This run uses the IHP SG13G2 PDK with a modified .lib file. The gates' delay, capacitance and power values were changed, so the results differ from those of the original IHP SG13G2. The other PDK files (.lef, .gds, wire RC) are unchanged.

`src/rtl/debounce_pkg.sv`:
```
// debounce_pkg
// Shared definitions for the debounce_sync block: the 2-bit FSM state
// encoding and the saturation limit of the diagnostic bounce counter.
package debounce_pkg;

  localparam logic [1:0] ST_LOW       = 2'd0;
  localparam logic [1:0] ST_WAIT_HIGH = 2'd1;
  localparam logic [1:0] ST_HIGH      = 2'd2;
  localparam logic [1:0] ST_WAIT_LOW  = 2'd3;

  localparam logic [7:0] BOUNCE_MAX = 8'd255;

  typedef enum logic [1:0] {
    STATE_LOW       = ST_LOW,
    STATE_WAIT_HIGH = ST_WAIT_HIGH,
    STATE_HIGH      = ST_HIGH,
    STATE_WAIT_LOW  = ST_WAIT_LOW
  } state_e;

endpackage

```
`src/rtl/sync_chain.sv`:
```
// sync_chain
// Multi-flop synchroniser bringing an asynchronous level into the clk domain.
// Reusable for any asynchronous single-bit input.
// Ports:
//   clk     - destination clock
//   reset_n - asynchronous active-low reset, clears every stage to 0
//   d       - asynchronous input
//   q       - synchronised output (last stage)
module sync_chain #(
  parameter int STAGES = 2
) (
  input  logic clk,
  input  logic reset_n,
  input  logic d,
  output logic q
);

  if (STAGES < 2) begin : g_bad_stages
    $error("sync_chain: STAGES must be >= 2");
  end

  logic [STAGES-1:0] sync_q;
  logic [STAGES-1:0] sync_d;

  always_comb begin
    sync_d = {sync_q[STAGES-2:0], d};
  end

  always_ff @(posedge clk or negedge reset_n) begin
    if (!reset_n) begin
      sync_q <= '0;
    end else begin
      sync_q <= sync_d;
    end
  end

  assign q = sync_q[STAGES-1];

endmodule

```
`src/rtl/debounce_sync.sv`:
```
// debounce_sync
// Synchronises a raw asynchronous level, filters contact bounce by requiring
// DEBOUNCE_CYCLES consecutive agreeing samples, and presents a clean
// registered level for the downstream edge detector.
// Ports:
//   clk        - sole clock
//   reset_n    - asynchronous active-low reset
//   x_raw      - raw asynchronous input
//   x_clean    - debounced level (registered)
//   busy       - high while a candidate level change is being qualified
//   bounce_cnt - saturating count of aborted transitions
module debounce_sync
  import debounce_pkg::*;
#(
  parameter int SYNC_STAGES     = 2,
  parameter int DEBOUNCE_CYCLES = 1000,
  parameter int CNT_W           = $clog2(DEBOUNCE_CYCLES)
) (
  input  logic       clk,
  input  logic       reset_n,
  input  logic       x_raw,
  output logic       x_clean,
  output logic       busy,
  output logic [7:0] bounce_cnt
);

  if (DEBOUNCE_CYCLES < 2) begin : g_bad_cycles
    $error("debounce_sync: DEBOUNCE_CYCLES must be >= 2");
  end

  localparam logic [CNT_W-1:0] CNT_LAST = CNT_W'(DEBOUNCE_CYCLES - 1);
  localparam logic [CNT_W-1:0] CNT_ONE  = CNT_W'(1);

  logic x_sync;

  sync_chain #(
    .STAGES (SYNC_STAGES)
  ) u_sync (
    .clk     (clk),
    .reset_n (reset_n),
    .d       (x_raw),
    .q       (x_sync)
  );

  state_e     state_q, state_d;
  logic [CNT_W-1:0] cnt_q, cnt_d;
  logic [7:0] bounce_q, bounce_d;
  logic       x_clean_q, x_clean_d;
  logic       busy_q, busy_d;
  logic       abort;

  // The counter holds how many consecutive samples have agreed with the
  // candidate level; the wait state is left for the new level on the sample
  // that makes DEBOUNCE_CYCLES in a row.
  always_comb begin
    state_d  = state_q;
    cnt_d    = cnt_q;
    bounce_d = bounce_q;
    abort    = 1'b0;

    case (state_q)
      STATE_LOW: begin
        if (x_sync) begin
          state_d = STATE_WAIT_HIGH;
          cnt_d   = CNT_ONE;
        end else begin
          cnt_d   = '0;
        end
      end
      STATE_WAIT_HIGH: begin
        if (!x_sync) begin
          state_d = STATE_LOW;
          cnt_d   = '0;
          abort   = 1'b1;
        end else if (cnt_q == CNT_LAST) begin
          state_d = STATE_HIGH;
          cnt_d   = '0;
        end else begin
          cnt_d   = cnt_q + CNT_ONE;
        end
      end
      STATE_HIGH: begin
        if (!x_sync) begin
          state_d = STATE_WAIT_LOW;
          cnt_d   = CNT_ONE;
        end else begin
          cnt_d   = '0;
        end
      end
      STATE_WAIT_LOW: begin
        if (x_sync) begin
          state_d = STATE_HIGH;
          cnt_d   = '0;
          abort   = 1'b1;
        end else if (cnt_q == CNT_LAST) begin
          state_d = STATE_LOW;
          cnt_d   = '0;
        end else begin
          cnt_d   = cnt_q + CNT_ONE;
        end
      end
      default: begin
        state_d = STATE_LOW;
        cnt_d   = '0;
      end
    endcase

    if (abort && (bounce_q != BOUNCE_MAX)) begin
      bounce_d = bounce_q + 8'd1;
    end

    // Outputs are decoded from the next state and registered, so they change
    // on the same edge as the state they describe.
    x_clean_d = (state_d == STATE_HIGH) || (state_d == STATE_WAIT_LOW);
    busy_d    = (state_d == STATE_WAIT_HIGH) || (state_d == STATE_WAIT_LOW);
  end

  always_ff @(posedge clk or negedge reset_n) begin
    if (!reset_n) begin
      state_q   <= STATE_LOW;
      cnt_q     <= '0;
      bounce_q  <= '0;
      x_clean_q <= 1'b0;
      busy_q    <= 1'b0;
    end else begin
      state_q   <= state_d;
      cnt_q     <= cnt_d;
      bounce_q  <= bounce_d;
      x_clean_q <= x_clean_d;
      busy_q    <= busy_d;
    end
  end

  assign x_clean    = x_clean_q;
  assign busy       = busy_q;
  assign bounce_cnt = bounce_q;

endmodule

```
`config.mk`:
```
export PLATFORM = ihp-sg13g2
export DESIGN_NAME = debounce_sync
export DESIGN_NICKNAME = d
export VERILOG_FILES = /design/src/rtl/debounce_pkg.sv /design/src/rtl/sync_chain.sv /design/src/rtl/debounce_sync.sv
export SDC_FILE = /design/constraint.sdc
export NUM_CORES = 1
export LEC_CHECK = 0
export ABC_AREA = 1
export BUFFER_PORTS_ARGS = -buffer_cell sg13g2_buf_2
export CAP_MARGIN = 15
export CORE_UTILIZATION = 39
export CTS_BUF_LIST = sg13g2_buf_8
export DETAILED_ROUTE_END_ITERATION = 7
export GPL_TIMING_DRIVEN = 0
export HOLD_SLACK_MARGIN = 0.03
export LIB_FILES = /design/modified/sg13g2_stdcell_typ_1p20V_25C.lib
export PLACE_DENSITY_LB_ADDON = 0.05
export SLEW_MARGIN = 20
export SYNTH_ARGS = -nofsm -noshare
export SYNTH_HDL_FRONTEND = slang
export SYNTH_SLANG_ARGS = --single-unit
export TNS_END_PERCENT = 5
```
`constraint.sdc`:
```
create_clock -name clk -period 2.4 [get_ports clk]
set_clock_uncertainty 0.2 [all_clocks]
set_input_delay 0.36 -clock clk [delete_from_list [all_inputs] [get_ports clk]]
set_output_delay 0.36 -clock clk [all_outputs]
set_load 0.1 [all_outputs]
```
`ihp-sg13g2_excerpts/config.mk`:
```
# Some lines of ihp-sg13g2/config.mk
# The design's config.mk overrides what is set with ?=.
export DONT_USE_CELLS += \
sg13g2_lgcp_1 \
sg13g2_sighold \
sg13g2_slgcp_1 \
sg13g2_dfrbp_2
export IO_PLACER_V ?= Metal2
export IO_PLACER_H ?= Metal3
export MIN_ROUTING_LAYER    ?= Metal2
export MAX_ROUTING_LAYER    ?= Metal5
```
`ihp-sg13g2_excerpts/tech.lef`:
```
# Some lines of ihp-sg13g2/lef/sg13g2_tech.lef
LAYER Metal2
  TYPE ROUTING ;
  DIRECTION VERTICAL ;
  PITCH 0.48 ;
  WIDTH 0.20 ;
END Metal2
LAYER Metal3
  TYPE ROUTING ;
  DIRECTION HORIZONTAL ;
  PITCH 0.42 ;
  WIDTH 0.20 ;
END Metal3
LAYER Metal4
  TYPE ROUTING ;
  DIRECTION VERTICAL ;
  PITCH 0.48 ;
  WIDTH 0.20 ;
END Metal4
LAYER Metal5
  TYPE ROUTING ;
  DIRECTION HORIZONTAL ;
  PITCH 0.42 ;
  WIDTH 0.20 ;
END Metal5
# Some lines of ihp-sg13g2/lef/sg13g2_stdcell.lef
SITE CoreSite
  CLASS CORE ;
  SIZE 0.48 BY 3.78 ;
END CoreSite
```
`ihp-sg13g2_excerpts/setRC.tcl`:
```
# Some lines of ihp-sg13g2/setRC.tcl
# Resistance in kohm and capacitance in pF, per um of wire. Final timing uses extracted values instead.
set_layer_rc -layer Metal2 -resistance 2.53519E-03 -capacitance 1.69121E-04
set_layer_rc -layer Metal3 -resistance 1.54329E-03 -capacitance 1.82832E-04
set_layer_rc -layer Metal4 -resistance 6.31424E-04 -capacitance 1.66454E-04
set_layer_rc -layer Metal5 -resistance 6.84051E-04 -capacitance 8.57431E-05
set_wire_rc -signal -resistance 2.07259E-03 -capacitance 1.73072E-04
set_wire_rc -clock -resistance 2.48603E-03 -capacitance 1.44812E-04
```
`ihp-sg13g2_excerpts/modified/cells.lib`:
```
/* Modified .lib (not the original IHP SG13G2 values) */
/* An excerpt, not the whole library; the values are the modified ones that the flow read. It holds,
   for a selection of cell families, the type with the most instances after synthesis of the first
   run. It also covers part of the worst setup path after synthesis of the first run. Delay tables
   are given for some arcs of that path, cut to the rows and columns near its slews and loads.
   Further tables are examples, with their first few index points only. Other cells, attributes and
   tables are omitted. */
/* /design/modified/sg13g2_stdcell_typ_1p20V_25C.lib (modified) */
library (sg13g2_stdcell_typ_1p20V_25C) {
  delay_model : table_lookup;
  capacitive_load_unit (1,pf);
  leakage_power_unit : "1pW";
  time_unit : "1ns";
  voltage_unit : "1V";
  nom_voltage : 1.2;
  power_lut_template (POWER_7x7ds1) {
    variable_1 : input_transition_time;
    variable_2 : total_output_net_capacitance;
  }
  lu_table_template (TIMING_DELAY_7x7ds1) {
    variable_1 : input_net_transition;
    variable_2 : total_output_net_capacitance;
  }
  power_lut_template (passive_POWER_7x1ds1) {
    variable_1 : input_transition_time;
  }
  cell (sg13g2_a21oi_1) {
    area : 9.072;
    cell_leakage_power : 68.6862;
    pin (Y) {
      direction : "output";
      function : "!((A1*A2)+B1)";
      timing () {
        related_pin : "A1";
        timing_sense : negative_unate;
        timing_type : combinational;
        cell_rise (TIMING_DELAY_7x7ds1) {
          index_1 ("0.0186, 0.0966");
          index_2 ("0.001, 0.0234");
          values ( \
            "0.0450338, 0.171555", \
            "0.0697419, 0.202716" \
          );
        }
      }
    }
    pin (A1) {
      direction : "input";
      capacitance : 0.00334545;
      rise_capacitance : 0.00331437;
      fall_capacitance : 0.00337653;
    }
    pin (A2) {
      direction : "input";
      capacitance : 0.00338493;
      rise_capacitance : 0.00343636;
      fall_capacitance : 0.00333351;
    }
    pin (B1) {
      direction : "input";
      capacitance : 0.0031949;
      rise_capacitance : 0.00327317;
      fall_capacitance : 0.00311665;
    }
  }
  cell (sg13g2_dfrbpq_1) {
    area : 48.9888;
    cell_leakage_power : 224.627;
    pin (Q) {
      direction : "output";
      function : "IQ";
      timing () {
        related_pin : "CLK";
        timing_sense : non_unate;
        timing_type : rising_edge;
        cell_rise (TIMING_DELAY_7x7ds1) {
          index_1 ("0.0186, 0.0966");
          index_2 ("0.0648, 0.108, 0.18");
          values ( \
            "0.43103, 0.584044, 0.83899", \
            "0.479547, 0.632662, 0.887771" \
          );
        }
      }
    }
    pin (CLK) {
      direction : "input";
      capacitance : 0.00238192;
      rise_capacitance : 0.00255364;
      fall_capacitance : 0.00218159;
      internal_power () {
        rise_power (passive_POWER_7x1ds1) {
          index_1 ("0.0186, 0.0966, 0.174");
          values ( \
            "0.0170121, 0.0164172, 0.0164578" \
          );
        }
      }
    }
    pin (D) {
      direction : "input";
      capacitance : 0.00122087;
      rise_capacitance : 0.0012122;
      fall_capacitance : 0.00122956;
    }
    pin (RESET_B) {
      direction : "input";
      capacitance : 0.00437453;
      rise_capacitance : 0.00438307;
      fall_capacitance : 0.00436741;
    }
    ff (IQ,IQN) {
      clear : "RESET_B'";
      clocked_on : "CLK";
      next_state : "D";
    }
  }
  cell (sg13g2_inv_1) {
    area : 5.4432;
    cell_leakage_power : 38.432;
    pin (Y) {
      direction : "output";
      function : "!(A)";
      internal_power () {
        related_pin : "A";
        rise_power (POWER_7x7ds1) {
          index_1 ("0.0186, 0.0966");
          index_2 ("0.001, 0.0234, 0.039");
          values ( \
            "0.00244458, 0.00314357, 0.00313396", \
            "0.00244385, 0.00275447, 0.00287789" \
          );
        }
      }
    }
    pin (A) {
      direction : "input";
      capacitance : 0.00298215;
      rise_capacitance : 0.00303597;
      fall_capacitance : 0.00292834;
    }
  }
  cell (sg13g2_inv_2) {
    area : 7.2576;
    pin (Y) {
      direction : "output";
      function : "!(A)";
      timing () {
        related_pin : "A";
        timing_sense : negative_unate;
        timing_type : combinational;
        cell_fall (TIMING_DELAY_7x7ds1) {
          index_1 ("0.0966, 0.174, 0.3294");
          index_2 ("0.001, 0.0468, 0.078");
          values ( \
            "0.0369555, 0.126629, 0.167443", \
            "0.0463992, 0.163285, 0.211261", \
            "0.0582474, 0.218026, 0.279734" \
          );
        }
      }
    }
    pin (A) {
      direction : "input";
      capacitance : 0.00590188;
      rise_capacitance : 0.00600746;
      fall_capacitance : 0.00579628;
    }
  }
  cell (sg13g2_nand2_2) {
    area : 10.8864;
    cell_leakage_power : 64.238;
    pin (Y) {
      direction : "output";
      function : "!(A*B)";
      timing () {
        related_pin : "A";
        timing_sense : negative_unate;
        timing_type : combinational;
        cell_fall (TIMING_DELAY_7x7ds1) {
          index_1 ("0.174, 0.3294, 0.6408");
          index_2 ("0.001, 0.0468, 0.078");
          values ( \
            "0.0798064, 0.271713, 0.366007", \
            "0.100763, 0.34639, 0.456621", \
            "0.13113, 0.457685, 0.597613" \
          );
        }
      }
    }
    pin (A) {
      direction : "input";
      capacitance : 0.00615078;
      rise_capacitance : 0.00625264;
      fall_capacitance : 0.00604893;
    }
    pin (B) {
      direction : "input";
      capacitance : 0.00628444;
      rise_capacitance : 0.00654754;
      fall_capacitance : 0.00602135;
    }
  }
  cell (sg13g2_nor2_1) {
    area : 7.2576;
    cell_leakage_power : 62.1926;
    pin (Y) {
      direction : "output";
      function : "!(A+B)";
      internal_power () {
        related_pin : "B";
        rise_power (POWER_7x7ds1) {
          index_1 ("0.0186, 0.0966");
          index_2 ("0.001, 0.0234, 0.039");
          values ( \
            "0.00264085, 0.00313479, 0.00313775", \
            "0.00254223, 0.00283533, 0.00287733" \
          );
        }
      }
    }
    pin (A) {
      direction : "input";
      capacitance : 0.00331434;
      rise_capacitance : 0.00328328;
      fall_capacitance : 0.00334541;
    }
    pin (B) {
      direction : "input";
      capacitance : 0.00318178;
      rise_capacitance : 0.00326212;
      fall_capacitance : 0.00310142;
    }
  }
  cell (sg13g2_nor2b_2) {
    area : 12.7008;
    pin (Y) {
      direction : "output";
      function : "!(A+!B_N)";
      timing () {
        related_pin : "A";
        timing_sense : negative_unate;
        timing_type : combinational;
        cell_fall (TIMING_DELAY_7x7ds1) {
          index_1 ("0.0186, 0.0966, 0.174");
          index_2 ("0.001, 0.0468");
          values ( \
            "0.0152397, 0.057921", \
            "0.0298646, 0.0930331", \
            "0.0375602, 0.119438" \
          );
        }
      }
    }
    pin (A) {
      direction : "input";
      capacitance : 0.0061821;
      rise_capacitance : 0.0063525;
      fall_capacitance : 0.00601171;
    }
    pin (B_N) {
      direction : "input";
      capacitance : 0.00292171;
      rise_capacitance : 0.00297027;
      fall_capacitance : 0.00287315;
    }
  }
  cell (sg13g2_nor4_2) {
    area : 21.7728;
    pin (Y) {
      direction : "output";
      function : "!(A+B+C+D)";
      timing () {
        related_pin : "D";
        timing_sense : negative_unate;
        timing_type : combinational;
        cell_rise (TIMING_DELAY_7x7ds1) {
          index_1 ("0.174, 0.3294");
          index_2 ("0.001, 0.0468");
          values ( \
            "0.0793516, 0.298555", \
            "0.0983508, 0.342296" \
          );
        }
      }
    }
    pin (A) {
      direction : "input";
      capacitance : 0.00627718;
      rise_capacitance : 0.00620466;
      fall_capacitance : 0.00634969;
    }
    pin (B) {
      direction : "input";
      capacitance : 0.0062317;
      rise_capacitance : 0.00621279;
      fall_capacitance : 0.00625061;
    }
    pin (C) {
      direction : "input";
      capacitance : 0.00618255;
      rise_capacitance : 0.00621316;
      fall_capacitance : 0.00615193;
    }
    pin (D) {
      direction : "input";
      capacitance : 0.00603203;
      rise_capacitance : 0.00623336;
      fall_capacitance : 0.00583069;
    }
  }
  cell (sg13g2_xnor2_1) {
    area : 14.5152;
    cell_leakage_power : 130.494;
    pin (Y) {
      direction : "output";
      function : "!(A^B)";
      timing () {
        related_pin : "A";
        timing_sense : non_unate;
        timing_type : combinational;
        cell_rise (TIMING_DELAY_7x7ds1) {
          index_1 ("0.0186, 0.0966");
          index_2 ("0.001, 0.0234, 0.039");
          values ( \
            "0.0614676, 0.210649, 0.312272", \
            "0.0925897, 0.246999, 0.349033" \
          );
        }
      }
    }
    pin (A) {
      direction : "input";
      capacitance : 0.00612775;
      rise_capacitance : 0.00616393;
      fall_capacitance : 0.00609157;
    }
    pin (B) {
      direction : "input";
      capacitance : 0.00554626;
      rise_capacitance : 0.00556947;
      fall_capacitance : 0.00552304;
    }
  }
}
```
The following results are with the modified .lib, not the original.
# The excerpt's cells in the synthesized netlist of the first run
[synth_cell_usage]
columns = ["lib_cell", "n", "area_um2"]
rows = [
  ["nor2_1", 28, 203.2],
  ["dfrbpq_1", 22, 1077.8],
  ["inv_1", 19, 103.4],
  ["inv_2", 5, 36.3],
  ["nor4_2", 2, 43.5],
  ["xnor2_1", 2, 29.0],
  ["nor2b_2", 2, 25.4],
  ["nand2_2", 2, 21.8],
  ["a21oi_1", 2, 18.1],
  ["other types (8)", 40, 400.9],
  ["all cells", 124, 1959.5],
]

# Cell delays on the worst setup path before layout of the first run
# Ideal clock, no wire load.
[synth_path_start]
path_type = "register -> register"
launch_clock_arrival_ns = 0.0000
[synth_path_arcs]
columns = ["lib_cell", "arc", "edge_in_out", "input_slew_ns", "fanout", "load_cap_pF", "cell_delay_ns"]
rows = [
  ["dfrbpq_1", "CLK->Q", "rise->rise", 0.0000, 5, 0.1189, 0.6109],
  ["nand2_2", "A->Y", "rise->fall", 0.6220, 4, 0.0175, 0.2454],
  ["nor4_2", "D->Y", "fall->rise", 0.1999, 3, 0.0148, 0.1500],
  ["inv_2", "A->Y", "rise->fall", 0.1536, 3, 0.0148, 0.0770],
  ["nor3_2", "C->Y", "fall->rise", 0.0551, 3, 0.0131, 0.0856],
  ["nor2b_2", "A->Y", "rise->fall", 0.0987, 6, 0.0184, 0.0543],
  ["nor3_1", "C->Y", "fall->rise", 0.0384, 1, 0.0033, 0.0622],
  ["nor2_1", "A->Y", "rise->fall", 0.0912, 1, 0.0012, 0.0382],
]
[synth_capture]
arrival_time_ns = 1.3237
required_ns = 2.0482
slack_ns = 0.7245

The following results are with the modified .lib, not the original.
==> reports/qor.csv, run 1 <==
metric,value,unit
initial_core_util,0.4082,
diodes,0,
yosysSeqAreaShare,0.5500,
crit_slowest_cell,dfrbpq_1,
cp_cell_sequence,nand2_2 -> nor4_2 -> inv_2 -> nor4_2 -> nor3_1 -> nor2_1,
arrival,1.13,ns
metal4_length,16,µm
dr.first_iter.drc_count,62,
cts-buffers-inserted,5,
post-cts-setup-buffer-count,0,
instances_no_fill,147,
crit_type,reg2reg,
slew_headroom,0.9072,
drt-metal2-wl,1580,µm
cp_slowest_stage_delay,0.30,ns
cp_num_cells,6,
antenna_found_initial,0,
multi_input_area,742.1,µm²
vias,838,
worstHoldStart,u_sync.sync_q[0]$_DFF_PN0_,
cp-end-kind,flop,
maxClockFrequency,730.1,MHz
ys_types,17,
layout.nets,150,
coreArea,4801,µm²
fillCellCount,289,
crit_top_cell,nor4_2,
place_congestion,0.4539,
hold_buffers,0,
post_cts_resized,0,
drc,0,
cts_tree,done,
ctsLongestPathBuffers,2,
track_usage,0.04199,
synth_seq_cells,22,
port_buffers,12,
maxCapViolations,0,
min_path_type,reg2reg,
worstPathRequired,2.16,ns
min_path_cells,0,
dp.final_hpwl,2263,µm
grt_pass1_vias,858,
timing.final.crit_share,0.5707,
path_clk_slew,0.02,ns
clkSinkCount,22,
r2r_start,bounce_cnt[0]$_DFFE_PN0P_,
seq_area,1078,µm²
hold_viol_final,0,
drive_above_1_share,0.2313,
grt_overflow,0,
synth_top_area_cell,dfrbpq_1,
vdd_drop_max,4.014,mV
dr_wl_metal3,1388,µm
cp-start-kind,flop,
p_leak,86.48,nW
io_pins,13,
setup_violations,0,
firstDrtPassIters,4,
crit_family,simple AND/OR/NAND/NOR gates,
crit_path_max_fanout,6,
syn_area_per_cell,15.80,µm²
final_common_cell,nor2_1,
tightest_slew,0.2327,ns
grt_pass1_wl,5047,µm
cts-root-buf,buf_8,
worst-path-buf-inv,1,
viasPerCell,5.701,
die_w,105.9,µm
ys_warn_count,1,
tapcell.inserted,0,
rsz0062_at_grt,no,
maxSlewViolCount,0,
ff2ff_setup_slack,1.03,ns
hold_path_end,u_sync.sync_q[1]$_DFF_PN0_,
drv_fanout,0,
final.min_clock_period,1.370,ns
grt_max_degree,9,
clock_latency,0.11,ns
wl,2985,µm
final_cell_mix,"nor2_1 (28), nor3_1 (25), dfrbpq_1 (22), inv_1 (21), buf_2 (12)",
die_h,105.9,µm
power.density,748.8,nW/µm²
r2r_end,bounce_cnt[3]$_DFFE_PN0P_,
dp_cells,140,
synth_top_area_share,0.5500,
wl_per_cell,20.31,µm
synth.area.top_cells,"dfrbpq_1 (55%), nor3_1 (12%), nor2_1 (10%)",
postRouteAntennaNets,0,
htreeDepth,2,
core.rowCount,18,
hold_ws,0.04718,ns
fin_setup_tns,0,ns
syn_area,1960,µm²
synth_nets,127,
area.growth.synth_to_final,13.61,%
outcome,finished clean,
die-area,11210,µm²
r2r_cells,6,
synthCells,124,
==> per-stage QoR <==
| step | utilization | setup WS [ns] | total power (W) | cell area, µm² |
|---|---|---|---|---|
| floorplan | - | 0.7245 | 0.001293 | 1960 |
| global placement | 0.4308 | 1.084 | 0.001372 | 2068 |
| detailed placement | 0.4369 | 1.022 | 0.001382 | 2097 |
| CTS | 0.4637 | 1.019 | 0.001676 | 2226 |
| global route | 0.4637 | 0.9194 | 0.001723 | 2226 |
| finish | 0.4637 | 1.030 | 0.001667 | 2226 |
==> cell usage after synthesis <==
cell and count:
inv_1 19, a21oi_1 2, nor3_1 25, nand2_2 2, nand2_1 1, xnor2_1 2, xor2_1 2, nor2_2 3
nor2b_2 2, nor2_1 28, dfrbpq_1 22, inv_2 5, nand3_1 2, nor2b_1 3, nor4_2 2, nor3_2 3
a22oi_1 1
==> worst max path at each step <==
stage / to / slack, ns / start
2_1_floorplan: bounce_cnt[0]$_DFFE_PN0P_ / 0.72 / bounce_cnt[0]$_DFFE_PN0P_
3_3_place_gp: bounce_cnt[1]$_DFFE_PN0P_ / 1.08 / bounce_cnt[0]$_DFFE_PN0P_
3_5_place_dp: bounce_cnt[3]$_DFFE_PN0P_ / 1.02 / bounce_cnt[0]$_DFFE_PN0P_
4_1_cts: bounce_cnt[3]$_DFFE_PN0P_ / 1.02 / bounce_cnt[0]$_DFFE_PN0P_
5_1_grt: bounce_cnt[1]$_DFFE_PN0P_ / 0.92 / bounce_cnt[0]$_DFFE_PN0P_
6_report: bounce_cnt[3]$_DFFE_PN0P_ / 1.03 / bounce_cnt[0]$_DFFE_PN0P_
==> per-layer routing <==
metal | GRT usage | share of wire | up-vias
Metal2 | 0.09908 | 0.53 | 369
Metal1 | - | - | 463
Metal4 | 0 | 0.0054 | 0
Metal3 | 0.07185 | 0.46 | 6
Metal5 | 0 | 0 | -
==> final cells by class <==
type,count,share of cell area
Timing Repair Buffer,16,0.06194
Multi-Input combinational cell,78,0.3333
Clock inverter,2,0.004890
Clock buffer,5,0.05297
Sequential cell,22,0.4841
Inverter,24,0.06275
==> state kept, by name, indices dropped and copies added (netlist names) <==
name / cells
state_q: 1
cnt_q: 10
u_sync.sync_q: 2
bounce_cnt: 8
busy: 1
==> power by group <==
part	internal [W]	switching [W]
logic	0.000130	0.000319
clock network	0.000204	0.0000895
registers	0.000885	0.0000399
total	0.00122	0.000448
==> kinds of logic (layout without fill, tap and decap cells) <==
kind of cell	after synthesis	after routing	share of synthesized area
AOI/OAI and AO/OA	3	3	0.01480
and+or+nand+nor	71	71	0.3343
buffers and inverters	24	47	0.07130
DFF	22	22	0.5500
xor gates and xnor gates	4	4	0.02963
Power figures use the tool's default switching activity.
==> inputs of run 2 (changes only) <==
==> constraint.sdc (replaced) <==
create_clock -name clk -period 1.41 [get_ports clk]
set_clock_uncertainty 0.2 [all_clocks]
set_input_delay 0.2115 -clock clk [delete_from_list [all_inputs] [get_ports clk]]
set_output_delay 0.2115 -clock clk [all_outputs]
set_load 0.1 [all_outputs]
The following results are with the modified .lib, not the original.
==> run 2 against run 1 <==
Register-to-register slack got worse by 0.90 ns; die area did not move; count of clock-buffer cells in the layout did not move; design area rose by 2.0%; non-clock buffer count rose by 2; via count fell by 0.36%; clock power rose by 73%; sequential power rose by 72%.
==> reports/qor.csv, run 2 (synthesized netlist as in run 1, its figures left out) <==
metric,value,unit
die-area,11210,µm²
drc,0,
final_cell_mix,"nor2_1 (28), nor3_1 (25), inv_1 (22), dfrbpq_1 (14), buf_2 (13)",
antenna_found_initial,0,
area.growth.synth_to_final,15.93,%
port_buffers,12,
seq_area,1092,µm²
dr.first_iter.drc_count,44,
utilization,0.4732,
crit_path_start,bounce_cnt[0]$_DFFE_PN0P_,
maxSlewViolCount,0,
pre_cts_slack,0.1240,ns
setup_violations,0,
grt_max_degree,9,
top_register,cnt_q,
cp_slowest_stage_delay,0.27,ns
power.switching_fraction,0.2658,
cp-start-kind,flop,
grt_pass1_wl,4989,µm
coreArea,4801,µm²
r2r_end,bounce_cnt[1]$_DFFE_PN0P_,
drive_above_1_share,0.2867,
vias,835,
dp.final_hpwl,2272,µm
io_pins,13,
slew_headroom,0.9277,
cts-root-buf,buf_8,
crit_path_max_fanout,6,
instances_no_fill,150,
dp_cells,140,
cts-buffers-inserted,5,
viasPerCell,5.567,
grtUsagemetal4,0,
postRouteAntennaNets,0,
maxClockFrequency,781.6,MHz
clock_latency,0.11,ns
cts_tree,done,
grt_pass1_vias,878,
timing.final.crit_share,0.9074,
ff2ff_setup_slack,0.13,ns
power.density,1265,nW/µm²
p_leak,85.01,nW
tapcell.inserted,0,
min_path_type,reg2reg,
layout.nets,152,
outcome,finished clean,
wl,3010,µm
diodes,0,
power_frac_seq,0.554,
metal2_usage,0.09733,
fin_setup_tns,0,ns
htreeDepth,2,
track_usage,0.04085,
hold_viol_final,0,
p_comb_frac,0.269,
vdd_drop_max,5.707,mV
firstDrtPassIters,4,
fin_ws,0.1306,ns
final.min_clock_period,1.279,ns
maxCapViolations,0,
post_cts_resized,0,
p_sw,0.0007635,W
endpoint,bounce_cnt[1]$_DFFE_PN0P_,
arrival,1.05,ns
tightest_slew,0.1812,ns
multi_input_area,742.1,µm²
worstPathRequired,1.18,ns
fillCellCount,297,
r2r_start,bounce_cnt[0]$_DFFE_PN0P_,
place_congestion,0.4719,
intPower,0.002109,W
cp_cell_sequence,nand2_2 -> nor4_2 -> inv_2 -> nor3_2 -> nor2b_2 -> nor3_1 -> nor2_1,
clkSinkCount,22,
crit_type,reg2reg,
clkPwrFrac,0.177,
crit_slowest_cell,dfrbpq_2,
wl_per_cell,20.07,µm
initial_core_util,0.4082,
cp-end-kind,flop,
die_w,105.9,µm
core.rowCount,18,
path_clk_slew,0.02,ns
die_h,105.9,µm
total_power,0.002873,W
largest_reg_flops,10,
drv_fanout,0,
r2r_cells,7,
grt.busiest_layer,Metal2,
final_common_cell,nor2_1,
ctsLongestPathBuffers,2,
grt_overflow,0,
rsz0062_at_grt,no,
grtUsagemetal3,0.06921,
## run 2: worst min path at each step
stage	end	startpoint	cells past startpoint	slack (ns)
final	u_sync.sync_q[1]$_DFF_PN0_	u_sync.sync_q[0]$_DFF_PN0_	0	0.05
after global placement	u_sync.sync_q[1]$_DFF_PN0_	u_sync.sync_q[0]$_DFF_PN0_	0	0.04
after floorplan	u_sync.sync_q[1]$_DFF_PN0_	u_sync.sync_q[0]$_DFF_PN0_	0	0.04
after CTS	u_sync.sync_q[1]$_DFF_PN0_	u_sync.sync_q[0]$_DFF_PN0_	0	0.05
after global routing	u_sync.sync_q[1]$_DFF_PN0_	u_sync.sync_q[0]$_DFF_PN0_	0	0.06
after detailed placement	u_sync.sync_q[1]$_DFF_PN0_	u_sync.sync_q[0]$_DFF_PN0_	0	0.04
## run 2: power groups by stage
stage	logic [W]	registers [W]	clock network [W]
3_3_place_gp	0.000761	0.00160	0
5_1_grt	0.000831	0.00160	0.000541
4_1_cts	0.000774	0.00159	0.000518
2_1_floorplan	0.000285	0.00194	0
6_report	0.000772	0.00159	0.000508
3_5_place_dp	0.000768	0.00161	0
## run 2: routing by layer
metal | wire (µm) | vias to the layer above
Metal1 | - | 460
Metal5 | 0 | -
Metal4 | 11 | 0
Metal2 | 1561 | 367
Metal3 | 1437 | 8
## run 2: area by class of cell
cell class,instances,area share
clock buffer,5,0.05192
sequential,22,0.4808
inverter,24,0.06150
timing repair buffer,18,0.07188
multi-input combinational,78,0.3267
clock inverter,3,0.007188
## run 2: what timing repair did
action | 4_1_cts | 5_1_grt
hold buffers | 1 | 0
hold endpoints to repair | 1 | 0
endpoints found under the setup margin | 0 | 1
setup buffers | 0 | 1
## run 2: worst max-delay path, delay by kind of cell, from the launching register on
kind                   cells  cell delay [ns]
buffers and inverters      1             0.09
flip-flops                 1             0.27
AND/OR/NAND/NOR            6             0.57
## run 2: per-stage QoR
stage | hold WS (ns) | cell area (µm²)
after CTS | 0.05011 | 2263
after global routing | 0.05759 | 2272
after global placement | 0.04392 | 2083
after detailed placement | 0.04199 | 2112
final | 0.05093 | 2272
after floorplan | 0.03584 | 1974
==> inputs of run 3 (changes only) <==
==> constraint.sdc (replaced) <==
create_clock -name clk -period 1.59 [get_ports clk]
set_clock_uncertainty 0.2 [all_clocks]
set_input_delay 0.2385 -clock clk [delete_from_list [all_inputs] [get_ports clk]]
set_output_delay 0.2385 -clock clk [all_outputs]
set_load 0.1 [all_outputs]
The following results are with the modified .lib, not the original.
==> run 3 against run 2 <==
Worst hold slack got worse by 0.0021 ns; final cell count fell by 0.67%; core utilization fell by 0.38 points; critical endpoint unchanged; critical path depth fell by 1; largest cell class unchanged; clock power fell by 12%; highest routed layer unchanged.
==> reports/qor.csv, run 3 (synthesized netlist as in run 1, its figures left out) <==
metric,value,unit
post_cts_resized,0,
cp-start-kind,flop,
firstDrtPassIters,4,
drive_above_1_share,0.2483,
total_power,0.002538,W
metal4_length,57,µm
cts_tree,done,
diodes,0,
cp-end-kind,flop,
track_usage,0.04246,
cts-root-buf,buf_8,
layout.nets,151,
min_path_type,reg2reg,
crit_family,simple AND/OR/NAND/NOR gates,
drv_fanout,0,
cp_cell_sequence,nand2_2 -> nor4_2 -> inv_2 -> nor4_2 -> nor3_1 -> nor2_1,
worstPathRequired,1.35,ns
crit_top_cell,nor4_2,
fin_setup_tns,0,ns
grt_pass1_vias,859,
drc,0,
drt-metal2-wl,1553,µm
antenna_found_initial,0,
viasPerCell,5.738,
crit_path_max_fanout,6,
clock_latency,0.11,ns
rsz0062_at_grt,no,
area.growth.synth_to_final,15.00,%
coreArea,4801,µm²
worst-path-buf-inv,1,
place_area,2103,µm²
die_h,105.9,µm
vias,855,
pre_cts_slack,0.2602,ns
grt_max_degree,9,
grt_overflow,0,
arrival,1.09,ns
ctsLongestPathBuffers,2,
path_clk_slew,0.02,ns
slew_headroom,0.8996,
crit_type,reg2reg,
top_register,cnt_q,
crit_slowest_cell,dfrbpq_2,
stdcell_area,2253,µm²
largest_reg_flops,10,
die_w,105.9,µm
postRouteAntennaNets,0,
timing.final.crit_share,0.8369,
hold_viol_final,0,
setup_violations,0,
place_congestion,0.4643,
final_common_cell,nor2_1,
port_buffers,12,
initial_core_util,0.4082,
die-area,11210,µm²
dr.first_iter.drc_count,38,
maxClockFrequency,751.5,MHz
wl,3062,µm
dp.final_hpwl,2239,µm
vdd_drop_max,12.63,mV
core.rowCount,18,
tapcell.inserted,0,
ff2ff_setup_slack,0.26,ns
power.density,1126,nW/µm²
clkSinkCount,22,
maxSlewViolCount,0,
dr_wl_metal3,1451,µm
io_pins,13,
cts-buffers-inserted,5,
cp_slowest_stage_delay,0.27,ns
fillCellCount,294,
wl_per_cell,20.55,µm
maxCapViolations,0,
outcome,finished clean,
grt_pass1_wl,5032,µm
final_cell_mix,"nor2_1 (28), nor3_1 (25), inv_1 (22), dfrbpq_1 (19), buf_2 (12)",
htreeDepth,2,
p_leak,85.33,nW
tightest_slew,0.2518,ns
fin_ws,0.2594,ns
final.min_clock_period,1.331,ns
==> run 3: cell count changes in the layout (fill, tap and decap cells not counted), sizes merged <==
cell	previous run	this run
buf	22	21
==> run 3: worst paths after layout <==
kind,from,end,depth (start not counted)
setup / recovery,bounce_cnt[0]$_DFFE_PN0P_,bounce_cnt[1]$_DFFE_PN0P_,6
hold / removal,u_sync.sync_q[0]$_DFF_PN0_,u_sync.sync_q[1]$_DFF_PN0_,0
setup reg to reg,bounce_cnt[0]$_DFFE_PN0P_,bounce_cnt[1]$_DFFE_PN0P_,6
hold reg to reg,u_sync.sync_q[0]$_DFF_PN0_,u_sync.sync_q[1]$_DFF_PN0_,0
max in group asynchronous,reset_n,busy$_DFF_PN0_,3
min in group asynchronous,reset_n,u_sync.sync_q[0]$_DFF_PN0_,2
==> run 3: what timing repair did <==
action,in CTS,in global routing
hold buffers,1,0
endpoints found under the hold margin,1,0
setup buffers,0,0
==> run 3: where the power goes <==
group | internal (W) | switching [W] | total, W
clock network | 0.000311 | 0.000137 | 0.000448
registers | 0.00134 | 0.0000593 | 0.00140
logic | 0.000199 | 0.000487 | 0.000686
==> run 3: cell type report <==
| class | instances | area, µm² | area share |
|---|---|---|---|
| clock inverter | 3 | 16.33 | 0.007246 |
| inverter | 24 | 139.7 | 0.06200 |
| timing repair buffer | 17 | 154.2 | 0.06844 |
| sequential | 22 | 1083 | 0.4807 |
| multi-input combinational | 78 | 742.1 | 0.3293 |
| clock buffer | 5 | 117.9 | 0.05234 |
==> run 3: per-stage QoR <==
step | instances | hold WS, ns | utilization
2_1_floorplan | 124 | 0.03584 | -
3_3_place_gp | 136 | 0.03680 | 0.4320
3_5_place_dp | 140 | 0.04281 | 0.4380
4_1_cts | 149 | 0.05068 | 0.4694
5_1_grt | 149 | 0.05370 | 0.4694
6_report | 149 | 0.04880 | 0.4694
==> run 3: metal layers <==
| layer | vias up | global-route usage | share of wire |
|---|---|---|---|
| Metal3 | 14 | 0.07053 | 0.47 |
| Metal2 | 382 | 0.1021 | 0.51 |
| Metal5 | - | 0 | 0 |
| Metal4 | 0 | 0.0008768 | 0.019 |
| Metal1 | 459 | - | - |
